`src/rtl/bsm_pkg.sv`:
```
// Shared types and helpers for the bit-serial three-way minimum transmitter.
// Lane index order everywhere is bit0=A, bit1=B, bit2=C.
package bsm_pkg;

  typedef enum logic {
    IDLE  = 1'b0,
    SHIFT = 1'b1
  } bsm_state_e;

  localparam logic [1:0] SEL_A = 2'd0;
  localparam logic [1:0] SEL_B = 2'd1;
  localparam logic [1:0] SEL_C = 2'd2;

  // Lowest surviving candidate wins, so equal minima resolve A over B over C.
  function automatic logic [1:0] first_alive(input logic [2:0] alive);
    logic [1:0] sel;
    sel = SEL_C;
    if (alive[1]) sel = SEL_B;
    if (alive[0]) sel = SEL_A;
    return sel;
  endfunction

endpackage

```
`src/rtl/bsm_lane.sv`:
```
// One serial operand lane: parallel load, shift left on enable, MSB exposed.
// Zeros are shifted in, so a fully drained lane reads as 0.
module bsm_lane #(
  parameter int WIDTH = 8
) (
  input  logic             clk,
  input  logic             rst_n,
  input  logic             i_load,
  input  logic             i_shift,
  input  logic [WIDTH-1:0] i_data,
  output logic             o_msb
);

  logic [WIDTH-1:0] r_data;

  // A load has priority so a back-to-back reload on the final beat wins.
  always_ff @(posedge clk or negedge rst_n) begin
    if (!rst_n) begin
      r_data <= '0;
    end else if (i_load) begin
      r_data <= i_data;
    end else if (i_shift) begin
      r_data <= {r_data[WIDTH-2:0], 1'b0};
    end
  end

  assign o_msb = r_data[WIDTH-1];

endmodule

```
`src/rtl/bit_serial_min3_tx.sv`:
```
// Bit-serial transmitter for three operands plus their running minimum,
// found MSB-first by eliminating candidates that show a 1 where the minimum has a 0.
module bit_serial_min3_tx
  import bsm_pkg::*;
#(
  parameter int WIDTH = 8
) (
  input  logic             clk,
  input  logic             rst_n,
  input  logic             in_valid,
  output logic             in_ready,
  input  logic [WIDTH-1:0] a,
  input  logic [WIDTH-1:0] b,
  input  logic [WIDTH-1:0] c,
  output logic             ser_valid,
  input  logic             ser_ready,
  output logic             ser_a,
  output logic             ser_b,
  output logic             ser_c,
  output logic             ser_min,
  output logic             ser_first,
  output logic             ser_last,
  output logic [1:0]       min_sel,
  output logic             done
);

  localparam int CW = $clog2(WIDTH);
  localparam logic [CW-1:0] CNT_MAX = CW'(WIDTH - 1);

  bsm_state_e r_state;
  bsm_state_e w_state_next;

  logic [CW-1:0] r_count;
  logic [2:0]    r_alive;
  logic [1:0]    r_min_sel;
  logic          r_done;

  logic          w_msb_a;
  logic          w_msb_b;
  logic          w_msb_c;
  logic [2:0]    w_bits;
  logic [2:0]    w_alive_next;
  logic          w_in_shift;
  logic          w_min_bit;
  logic          w_xfer;
  logic          w_last_xfer;
  logic          w_accept;

  bsm_lane #(.WIDTH(WIDTH)) u_lane_a (
    .clk     (clk),
    .rst_n   (rst_n),
    .i_load  (w_accept),
    .i_shift (w_xfer),
    .i_data  (a),
    .o_msb   (w_msb_a)
  );

  bsm_lane #(.WIDTH(WIDTH)) u_lane_b (
    .clk     (clk),
    .rst_n   (rst_n),
    .i_load  (w_accept),
    .i_shift (w_xfer),
    .i_data  (b),
    .o_msb   (w_msb_b)
  );

  bsm_lane #(.WIDTH(WIDTH)) u_lane_c (
    .clk     (clk),
    .rst_n   (rst_n),
    .i_load  (w_accept),
    .i_shift (w_xfer),
    .i_data  (c),
    .o_msb   (w_msb_c)
  );

  assign w_in_shift  = (r_state == SHIFT);
  assign w_bits      = {w_msb_c, w_msb_b, w_msb_a};
  assign w_xfer      = w_in_shift & ser_ready;
  assign w_last_xfer = w_xfer & (r_count == '0);
  assign w_accept    = in_valid & in_ready;

  // Minimum bit is 1 only if every live candidate shows 1; dead lanes are masked high.
  assign w_min_bit    = &(w_bits | ~r_alive);
  assign w_alive_next = w_min_bit ? r_alive : (r_alive & ~w_bits);

  always_ff @(posedge clk or negedge rst_n) begin
    if (!rst_n) begin
      r_state <= IDLE;
    end else begin
      r_state <= w_state_next;
    end
  end

  always_comb begin
    w_state_next = r_state;
    in_ready     = 1'b0;
    ser_valid    = 1'b0;
    case (r_state)
      IDLE: begin
        in_ready  = 1'b1;
        if (in_valid) begin
          w_state_next = SHIFT;
        end
      end
      SHIFT: begin
        ser_valid = 1'b1;
        in_ready  = w_last_xfer;
        if (w_last_xfer && !in_valid) begin
          w_state_next = IDLE;
        end
      end
      default: w_state_next = IDLE;
    endcase
  end

  // Counter and elimination mask advance only on accepted beats, so stalls hold everything.
  always_ff @(posedge clk or negedge rst_n) begin
    if (!rst_n) begin
      r_count <= '0;
      r_alive <= 3'b111;
    end else if (w_accept) begin
      r_count <= CNT_MAX;
      r_alive <= 3'b111;
    end else if (w_xfer) begin
      r_count <= r_count - CW'(1);
      r_alive <= w_alive_next;
    end
  end

  always_ff @(posedge clk or negedge rst_n) begin
    if (!rst_n) begin
      r_min_sel <= SEL_A;
      r_done    <= 1'b0;
    end else begin
      r_done <= w_last_xfer;
      if (w_last_xfer) begin
        r_min_sel <= first_alive(w_alive_next);
      end
    end
  end

  assign ser_a     = w_in_shift & w_msb_a;
  assign ser_b     = w_in_shift & w_msb_b;
  assign ser_c     = w_in_shift & w_msb_c;
  assign ser_min   = w_in_shift & w_min_bit;
  assign ser_first = w_in_shift & (r_count == CNT_MAX);
  assign ser_last  = w_in_shift & (r_count == '0);
  assign min_sel   = r_min_sel;
  assign done      = r_done;

endmodule

```
`config.mk`:
```
export PLATFORM = asap7
export DESIGN_NAME = bit_serial_min3_tx
export DESIGN_NICKNAME = d
export VERILOG_FILES = /design/src/rtl/bsm_pkg.sv /design/src/rtl/bsm_lane.sv /design/src/rtl/bit_serial_min3_tx.sv
export SDC_FILE = /design/constraint.sdc
export NUM_CORES = 1
export LEC_CHECK = 0
export ABC_AREA = 0
export BUFFER_PORTS_ARGS = -buffer_cell BUFx2_ASAP7_75t_R
export CORE_MARGIN = 3
export CORE_UTILIZATION = 50
export CORNER = TC
export DETAILED_ROUTE_END_ITERATION = 10
export GPL_TIMING_DRIVEN = 0
export PLACE_DENSITY = 0.8
export SETUP_SLACK_MARGIN = 20.0
export SYNTH_ARGS = -nofsm -noshare
export SYNTH_HDL_FRONTEND = slang
export SYNTH_HIERARCHICAL = 1
export SYNTH_MINIMUM_KEEP_SIZE = 0
export SYNTH_SLANG_ARGS = --single-unit
```
`constraint.sdc`:
```
# times in ps, capacitances in fF
create_clock -name clk -period 355 [get_ports clk]
set_input_delay 71 -clock clk [delete_from_list [all_inputs] [get_ports clk]]
set_output_delay 71 -clock clk [all_outputs]
set_load 2 [all_outputs]
```
## After elaboration in Yosys (flattened, before gate mapping)

Index checks and enable logic that the tools add are counted.

| storage, ports and cells | value |
|---|---|
| bits in registers | 34 |
| latch bits | 0 |
| bits in writable memories | 0 |
| ROM bits | 0 |
| input port bits | 28 |
| output and inout bits | 11 |
| logic and storage cells | 50 |
| memories kept | 0 |

| cells by class | value |
|---|---|
| add/subtract/negate cells | 1 |
| multiply operators | 0 |
| div/mod/pow operators | 0 |
| order comparisons | 0 |
| equality and inequality tests | 2 |
| shifts and indexed selects | 0 |
| muxes and demuxes | 18 |
| bitwise gates (word level) | 14 |
| reductions and logical operators | 6 |

Operator list:

| cell | number |
|---|---|
| $mux W8 | 6 |
| $mux W3 | 5 |
| $and A1 B1 Y1 | 9 |
| $not A3 Y3 | 2 |
| $mux W2 | 2 |
| $pmux W1 S2 | 2 |
| $and A3 B3 Y3 | 1 |
| $eq A3 B3 Y1 const B | 1 |
| $logic_not A3 Y1 | 1 |
| $mux W1 | 3 |
| $or A3 B3 Y3 | 1 |
| $reduce_and A3 Y1 | 1 |
| $sub A3 B1 Y3 const B | 1 |
| $ne A2 B1 Y1 const B | 1 |
| $reduce_and A2 Y1 | 1 |
| $reduce_bool A2 Y1 | 1 |
| $logic_and A1 B1 Y1 | 1 |
| $logic_not A1 Y1 | 1 |
| $not A1 Y1 | 1 |

## Logic depth before layout (Yosys ltp)

Gate-level depths: netlist of the first run.

| depth | value |
|---|---|
| depth after elaboration | 6 |
| gate-level depth with buffers | 8 |
| gate-level depth less buffers | 6 |

## By module

The synthesis of the first run kept the hierarchy.

By module, submodules not included:

| module | times used | cells an instance | area each (µm²) | seq. area each (µm²) |
|---|---|---|---|---|
| bsm_lane | 3 | 42 | 6.138 | 3.033 |
| bit_serial_min3_tx | 1 | 73 | 9.681 | 3.791 |

## Worst setup path before layout of the first run

OpenSTA, ideal clock, no wires.

| timing path | value |
|---|---|
| kind | flip-flop to flip-flop |
| from | register r_count[1] |
| to | register u_lane_a.r_data[3] |
| library setup time | 8.5 ps |
| data arrival time | 268.6 ps |
| required time | 346.5 ps |
| path slack | 77.9 ps |
| stages on the path, launching flop included | 9 |
| buffers on the path | 2 |
| period minus slack after synthesis | 277.1 ps |
| cell sequence | DFFASRHQNx1 -> BUFx6f -> AND4x1 -> OR2x2 -> BUFx6f -> AND2x4 -> INVx2 -> OA211x2 -> AO21x2 |

| between the ends | value |
|---|---|
| word-level cells in the longest chain between the ends | 5 |
| elaborated cells between the ends (all ways) | 6 |
| those cells by class | mux (2); bitwise (2); reduce/logical (2) |

RTL lines:

| what | line | source |
|---|---|---|
| start, declared | bit_serial_min3_tx.sv:33 | `logic [CW-1:0] r_count;` |
| start signal, assigned | bit_serial_min3_tx.sv:125 | `r_count <= r_count - CW'(1);` |
| $logic_not A3 Y1 * | bit_serial_min3_tx.sv:79 | `assign w_last_xfer = w_xfer & (r_count == '0);` |
| $and A1 B1 Y1 * | bit_serial_min3_tx.sv:79 |  |
| $pmux W1 S2 * | bit_serial_min3_tx.sv:98 | `case (r_state)` |
| via in_ready | bit_serial_min3_tx.sv:11 | `output logic in_ready,` |
| $and A1 B1 Y1 * | bit_serial_min3_tx.sv:80 | `assign w_accept = in_valid & in_ready;` |
| via w_accept | bit_serial_min3_tx.sv:47 | `logic w_accept;` |
| $mux W8 / $reduce_bool A2 Y1 (equally long branches) | n/a |  |
| end signal, assigned | bsm_lane.sv:21 | `r_data <= i_data;` |
| end signal, assigned | bsm_lane.sv:23 | `r_data <= {r_data[WIDTH-2:0], 1'b0};` |
| end, declared | bsm_lane.sv:14 | `logic [WIDTH-1:0] r_data;` |

Mark *: on every way through the listed nets, which the timed path passes. The rest lies on a longest branch.
A chain may end at the register's enable or synchronous reset.

## Worst setup path in the final report of the first run

| timing path | value |
|---|---|
| from | register r_alive[0] |
| to | output port ser_min |

| between the ends | value |
|---|---|
| word-level cells in the longest chain between the ends | 4 |

RTL lines:

| what | line | source |
|---|---|---|
| start, declared | bit_serial_min3_tx.sv:34 | `logic [2:0] r_alive;` |
| start signal, assigned | bit_serial_min3_tx.sv:126 | `r_alive <= w_alive_next;` |
| $not A3 Y3 | bit_serial_min3_tx.sv:83 | `assign w_min_bit = &(w_bits \| ~r_alive);` |
| $or A3 B3 Y3 | bit_serial_min3_tx.sv:83 |  |
| $reduce_and A3 Y1 | bit_serial_min3_tx.sv:83 |  |
| $and A1 B1 Y1 | bit_serial_min3_tx.sv:145 | `assign ser_min = w_in_shift & w_min_bit;` |
| end, declared | bit_serial_min3_tx.sv:20 | `output logic ser_min,` |

No other way between the ends.

==> summary.md, run 1 <==
| Metric | Value |
|---|---|
| Vias in the first global route | `1699` |
| Max cap viols | `0` |
| P&R area growth vs syn | `22.9%` |
| Root Buffer | `BUFx2` |
| CTS sink count | `34` |
| Adder-Cell Fraction of Synth Area | `0%` |
| First-pass GRT wire length | `826 um` |
| Max_slew headroom | `50.8%` |
| Post-CTS Resized | `0` |
| Setup bufs post-CTS | `0` |
| DIE HEIGHT | `13.5 um` |
| Most frequent CP cell | `NOR2x1` |
| GP Congestion | `0.515` |
| HPWL Detailed | `411 um` |
| Seq/Total Area, Yosys | `45.9%` |
| Final count of pins violating max slew | `0` |
| Post-layout min period | `316 ps` |
| Fmax | `3160 MHz` |
| Final Util | `66.0%` |
| Placed inst area | `33.7 um^2` |
| Yosys warnings | `35` |
| Simple-gate share of the synthesized area | `16.2%` |
| Post-route clock period utilization | `89.1%` |
| R2R Path Start | `r_count[0]` |
| # IOs | `39` |
| Most frequent cells in the layout | `BUFx2 (43), DFFASRHQNx1 (34), TIEHIx1 (34)` |
| Commonest non-fill, non-tap cell in the layout | `BUFx2` |
| Comb pwr share | `45.2%` |
| Hold Startpoint | `c[1]` |
| DR WL M4 | `81 um` |
| Arrival @ worst endpoint | `245 ps` |
| Residual overflow from global routing | `0` |
| Crit. End Element | `output pin` |
| Crit path launch | `r_alive[0]` |
| Reg area | `12.9 um^2` |
| Nets@finish | `302` |
| Antenna fix cells | `0` |
| Net load switching power | `179 uW` |
| Worst-margin pin slew | `157 ps` |
| WS Path Type | `register to output pin` |
| Drt wl/cell | `1.63 um` |
| Crit-path max FO | `5` |
| Layout cell share with drive strength beyond 1 | `39.6%` |
| P_leak | `0.0241 uW` |
| XOR/XNOR Fraction of Synth Area | `0%` |
| RSZ-0062 raised after global routing | `false` |
| CTS tree | `built` |
| Wire length on M2 | `184 um` |
| Inserted Clock Buffers | `5` |
| Worst-skew pair later-pin latency | `53 ps` |
| Worst stage delay on the critical path | `83 ps` |
| Total power draw | `531 uW` |
| Detailed Route WL | `532 um` |
| Die width | `13.5 um` |
| Largest family of logic cells by synthesized area | `compound AO/OA/AOI/OAI gates` |
| Initial DRC count | `93` |
| Fin Hold WS | `30.1 ps` |
| Outcome | `finished clean` |
| Count of cell types in the netlist | `26` |
| Design area | `34.5 um^2` |
| Required @ worst endpoint | `284 ps` |
| Largest net degree at the start of global routing | `35` |
| Internal power | `352 uW` |
| CTS H-Tree Depth | `2` |
| # setup viols final | `0` |
| Row cnt | `26` |
| Post-Syn Area | `28.1 um^2` |
| Hold buffers post-CTS | `0` |
| Sequential power share | `40.4%` |
| Die area | `182 um^2` |
| Final Skew | `5.23 ps` |
| Post-synthesis compound-gate area fraction | `25.1%` |
| Final Hold Fails | `0` |
| Setup TNS | `0 ps` |
| Peak VDD IR | `0.00343 V` |
| Number of synthesized register bits | `34` |
| Syn avg cell area | `0.141 um^2` |
| M3 Routed Length | `230 um` |
| Syn Inst Count | `199` |
| Slowest cell on crit path | `DFFASRHQNx1` |
| Hold Crit Class | `input port to register` |
| Via density per instance | `5.90` |
| Crit path cell chain | `NOR2x1 -> NOR2x1 -> OA211x2 -> BUFx2` |
| Routed Antenna Nets | `0` |
| Gr usage total | `3.57%` |
| Footprint of the multi-input gates | `11.6 um^2` |
| Power per cell area | `15400 mW/mm^2` |
| Vias | `1928` |
| Worst-path clk slew | `36 ps` |
| First-pass iteration count of the detailed router | `2` |
| Sw Share | `33.7%` |
| Clock power share | `14.4%` |
| Crit start category | `register` |
| Fill cell count | `310` |
| Placeable Area | `52.3 um^2` |
| Maximum root-to-sink buffer count | `2` |
| Initial Util | `53.7%` |
| DRC | `0` |
| Port bufs | `38` |
registers in the layout, indices dropped and copies added (netlist names):
register and flops:
u_lane_a/r_data 8, u_lane_b/r_data 8, u_lane_c/r_data 8, r_alive 3
r_count 3, min_sel 2, done 1, r_state 1
metrics by stage:
step / cells / worst slack (ps)
after floorplan: 229 / 77.9
after global placement: 319 / 40.3
after detailed placement: 319 / 38.3
after CTS: 327 / 37.2
after global routing: 327 / 27.4
final: 327 / 38.8
path summary, 6_finish.rpt:
path / slack [ps] / to / depth (start not counted)
worst max-delay path: 39 / ser_min / 4
worst min-delay path: 30 / u_lane_c/r_data[1] / 2
worst max register to register: 52 / u_lane_b/r_data[4] / 7
worst min register to register: 72 / r_count[1] / 2
max in group asynchronous: 239 / r_alive[1] / 1
min in group asynchronous: 36 / u_lane_c/r_data[0] / 1
critical path: cells and delay by family, from the launching register on:
family / cells / cell delay, ps
simple gates: 2 / 46
flops: 1 / 83
compound gates: 1 / 38
buf+inv: 1 / 23
synth_stat cells:
cell	instances	area, um^2
OR4x2	1	0.117
AND3x1	1	0.0875
AOI21x1	1	0.117
NAND2x1	24	2.10
NOR2x1	9	0.787
AOI211x1	1	0.175
DFFASRHQNx1	34	12.9
OAI21x1	5	0.583
AND2x2	4	0.350
AND4x1	1	0.102
OA21x2	4	0.408
BUFx6f	7	1.02
AO21x1	21	1.84
INVx1	32	1.40
OR4x1	1	0.102
AOI22x1	1	0.146
OR2x2	2	0.175
OA211x2	24	2.80
AO21x2	8	0.816
AND4x2	3	0.350
AND2x4	2	0.292
INVx2	4	0.233
OR3x1	1	0.0875
AO221x2	1	0.160
BUFx12f	3	0.787
TIEHIx1	4	0.175
power groups by stage:
stage	Combinational, uW	Clock [uW]	Sequential, uW
final	240	76.3	215
after detailed placement	241	0	219
after global placement	239	0	218
after global routing	253	81.8	218
after CTS	242	77.6	215
after floorplan	201	0	215
metal layers:
| layer | part of all wire (%) | track usage (%) | up-vias |
|---|---|---|---|
| M1 | - | - | 770 |
| M4 | 15 | 2.73 | 27 |
| M2 | 35 | 6.97 | 1044 |
| M3 | 43 | 6.13 | 87 |
| M7 | 0 | 0 | - |
| M6 | 0 | 0 | 0 |
| M5 | 6.8 | 1.91 | 0 |
area by class of cell:
class | count | share of cell area, %
Buffer | 10 | 5.24
Clock buffer | 7 | 2.15
Clock inverter | 1 | 0.253
Inverter | 36 | 4.73
Multi-Input combinational cell | 115 | 33.6
Sequential cell | 34 | 37.3
Tap cell | 52 | 4.39
Tie cell | 34 | 4.31
Timing Repair Buffer | 38 | 8.02
cell families after synthesis:
logic type | after synthesis
and+or+nand+nor | 49
other | 4
buffers and inverters | 46
AOI/OAI and AO/OA | 66
DFF | 34
No activity file was read; power rests on OpenSTA's default activity.
==> run 2, diff against run 1 <==
SYNTH_HIERARCHICAL = unset   (was 1)
SYNTH_MINIMUM_KEEP_SIZE = unset   (was 0)
==> summary.md, run 2 <==
| Metric | Value |
|---|---|
| Outcome | `finished clean (unchanged)` |
| Die width | `13.2 um (was 13.5 um)` |
| Final Skew | `5.27 ps (was 5.23 ps)` |
| CTS sink count | `34 (unchanged)` |
| Crit. path cell count | `5 (was 4)` |
| Gr usage total | `4.06% (was 3.57%)` |
| Count leader, synth | `DFFASRHQNx1 (unchanged)` |
| Non-Filler Instances | `306 (was 327)` |
| Cell depth of the worst flop-to-flop path | `6 (was 7)` |
| Worst-margin pin slew | `161 ps (was 157 ps)` |
| Nets@finish | `283 (was 302)` |
| Crit path cell chain | `BUFx6f -> AND4x2 -> OR2x6 -> BUFx6f -> BUFx2 (was NOR2x1 -> NOR2x1 -> OA211x2 -> BUFx2)` |
| Syn Inst Count | `174 (was 199)` |
| Vias in the first global route | `1790 (was 1699)` |
| Root Buffer | `BUFx2 (unchanged)` |
| Via density per instance | `6.19 (was 5.90)` |
| DRC | `0 (unchanged)` |
| CTS H-Tree Depth | `2 (unchanged)` |
| Largest net degree at the start of global routing | `35 (unchanged)` |
| Row cnt | `25 (was 26)` |
| Seq/Total Area, Yosys | `49.8% (was 45.9%)` |
| Most frequent CP cell | `BUFx6f (was NOR2x1)` |
| Peak VDD IR | `0.00292 V (was 0.00343 V)` |
| Crit. End Element | `output pin (unchanged)` |
| Top cell type's share of synthesized area | `49.8% (was 45.9%)` |
| Slowest cell on crit path | `DFFASRHQNx1 (unchanged)` |
| Vias | `1893 (was 1928)` |
| P_leak | `0.0229 uW (was 0.0241 uW)` |
| Dpl ws | `82.4 ps (was 38.3 ps)` |
| Final worst setup slack | `33.8 ps (was 38.8 ps)` |
| Drt wl/cell | `1.88 um (was 1.63 um)` |
| Post-synth ARST share | `100% (unchanged)` |
| Count of cell types in the netlist | `30 (was 26)` |
| Syn avg cell area | `0.149 um^2 (was 0.141 um^2)` |
| Die area | `174 um^2 (was 182 um^2)` |
| Top cells by area, synth | `DFFASRHQNx1 (50%), AO32x1 (10%), AO21x2 (7.5%) (was DFFASRHQNx1 (46%), OA211x2 (10%), NAND2x1 (7.5%))` |
| Initial DRC count | `90 (was 93)` |
| Worst stage delay on the critical path | `63 ps (was 83 ps)` |
| Final Util | `67.9% (was 66.0%)` |
| Inserted Clock Buffers | `5 (unchanged)` |
| Residual overflow from global routing | `0 (unchanged)` |
| Hold buffers post-CTS | `0 (unchanged)` |
| Placed Instances | `294 (was 319)` |
| Hold Crit Class | `input port to register (unchanged)` |
| Worst-path clk slew | `35 ps (was 36 ps)` |
| Setup bufs post-CTS | `0 (unchanged)` |
| Most used DFF post-synth | `DFFASRHQNx1 (unchanged)` |
| Port bufs | `37 (was 38)` |
| Most frequent cells in the layout | `BUFx2 (47), DFFASRHQNx1 (34), TIEHIx1 (34) (was BUFx2 (43), DFFASRHQNx1 (34), TIEHIx1 (34))` |
| Post-CTS Resized | `0 (unchanged)` |
| WS Path Type | `register to output pin (unchanged)` |
| RSZ-0062 raised after global routing | `false (unchanged)` |
| First-pass iteration count of the detailed router | `4 (was 2)` |
| Most instantiated cells after synthesis | `DFFASRHQNx1 (34), INVx1 (33), AO32x1 (23), AO21x2 (19), BUFx6f (9) (was DFFASRHQNx1 (34), INVx1 (32), NAND2x1 (24), OA211x2 (24), AO21x1 (21))` |
| Crit path max-delay family | `buffers and inverters (was flip-flops)` |
| Worst-skew pair later-pin latency | `54 ps (was 53 ps)` |
| Synth area leader | `DFFASRHQNx1 (unchanged)` |
| Top Registers | `u_lane_a.r_data (8), u_lane_b.r_data (8), u_lane_c.r_data (8) (was u_lane_a/r_data (8), u_lane_b/r_data (8), u_lane_c/r_data (8))` |
| WP buf/inv | `3 (was 1)` |
| Arrival @ worst endpoint | `250 ps (was 245 ps)` |
| Initial Util | `53.8% (was 53.7%)` |
| Fill cell count | `266 (was 310)` |
| HPWL Detailed | `439 um (was 411 um)` |
| First-pass GRT wire length | `908 um (was 826 um)` |
| Crit-path max FO | `10 (was 5)` |
| P&R area growth vs syn | `26.2% (was 22.9%)` |
| Max cap viols | `0 (unchanged)` |
| DIE HEIGHT | `13.2 um (was 13.5 um)` |
| Number of synthesized register bits | `34 (unchanged)` |
| Final count of pins violating max slew | `0 (unchanged)` |
| Post-route clock period utilization | `90.5% (was 89.1%)` |
| Layout cell share with drive strength beyond 1 | `37.9% (was 39.6%)` |
| Max_slew headroom | `49.8% (was 50.8%)` |
| # IOs | `39 (unchanged)` |
| GP Congestion | `0.523 (was 0.515)` |
| Power per cell area | `15400 mW/mm^2 (about the same)` |
| Routed Antenna Nets | `0 (unchanged)` |
| CTS tree | `built (unchanged)` |
| Antenna fix cells | `0 (unchanged)` |
| Commonest non-fill, non-tap cell in the layout | `BUFx2 (unchanged)` |
| Maximum root-to-sink buffer count | `2 (unchanged)` |
| Setup TNS | `0 ps (unchanged)` |
| # setup viols final | `0 (unchanged)` |
| Yosys warnings | `1 (was 35)` |
| Placeable Area | `48.1 um^2 (was 52.3 um^2)` |
| Required @ worst endpoint | `284 ps (about the same)` |
| Fmax | `3110 MHz (was 3160 MHz)` |
| Post-layout min period | `321 ps (was 316 ps)` |
| Post-Syn Area | `25.9 um^2 (was 28.1 um^2)` |
| Detailed Route WL | `576 um (was 532 um)` |
| Final Hold Fails | `0 (unchanged)` |
| Worst Hold Path Cells | `2 (unchanged)` |
| Crit start category | `register (unchanged)` |
-- run 2: changes by cell type after synthesis, sizes merged, moves of 3 or more --
cell | previous run | this run
AND2 | 6 | 2
AO32 | 0 | 23
TIEHI | 4 | 1
AO21 | 29 | 25
BUF | 10 | 15
NOR2 | 9 | 5
OAI21 | 5 | 1
OR3 | 1 | 4
NAND2 | 24 | 6
OA211 | 24 | 1
-- run 2: cell type report --
class                      count  area [um^2]  share of cell area [%]
sequential                    34         12.9                    39.4
clock inverter                 1       0.0729                   0.223
inverter                      35         1.59                    4.86
tap                           50         1.46                    4.46
multi-input combinational     89         9.58                    29.3
timing repair buffer          41         3.05                    9.32
clock buffer                   7        0.773                    2.36
buffer                        15         1.79                    5.49
tie                           34         1.49                    4.55
-- run 2: cells by family (layout without fill, tap and decap cells) --
logic type | after synthesis | in the layout | share of synthesized area [%]
other | 1 | 34 | 0.169
DFF | 34 | 34 | 49.8
AOI/OAI and AO/OA | 62 | 62 | 26.5
and+or+nand+nor | 26 | 26 | 9.91
buffers and inverters | 50 | 99 | 13.1
xor gates and xnor gates | 1 | 1 | 0.619
-- run 2: per-stage QoR --
stage / power, uW / instance area [um^2] / hold WS (ps)
floorplan: 376 / 27.3 / 44.3
global placement: 418 / 31.5 / 57.3
detailed placement: 421 / 31.5 / 58.2
CTS: 497 / 32.3 / 33.8
global route: 526 / 32.7 / 30.9
finish: 504 / 32.7 / 33.9
-- run 2: worst paths after layout --
check | from | to | slack, ps
worst max-delay path | r_count[0] | in_ready | 34
max in group asynchronous | rst_n | r_alive[2] | 241
worst min-delay path | b[0] | u_lane_b.r_data[0] | 34
worst min register to register | u_lane_b.r_data[3] | u_lane_b.r_data[4] | 54
worst max register to register | r_state | u_lane_a.r_data[7] | 111
min in group asynchronous | rst_n | done | 38
-- run 2: routing by layer --
layer,global-route usage (%),vias up,wire [um]
M1,-,730,-
M3,6.96,134,250
M6,0,0,0
M5,2.59,0,50
M2,7.55,997,180
M4,3.09,32,96
M7,0,-,0
-- run 2: power by group --
group	switching, uW	total (uW)	internal (uW)
logic	118	245	127
clock network	39.4	78.3	38.9
registers	20.1	181	161
total	177	504	327
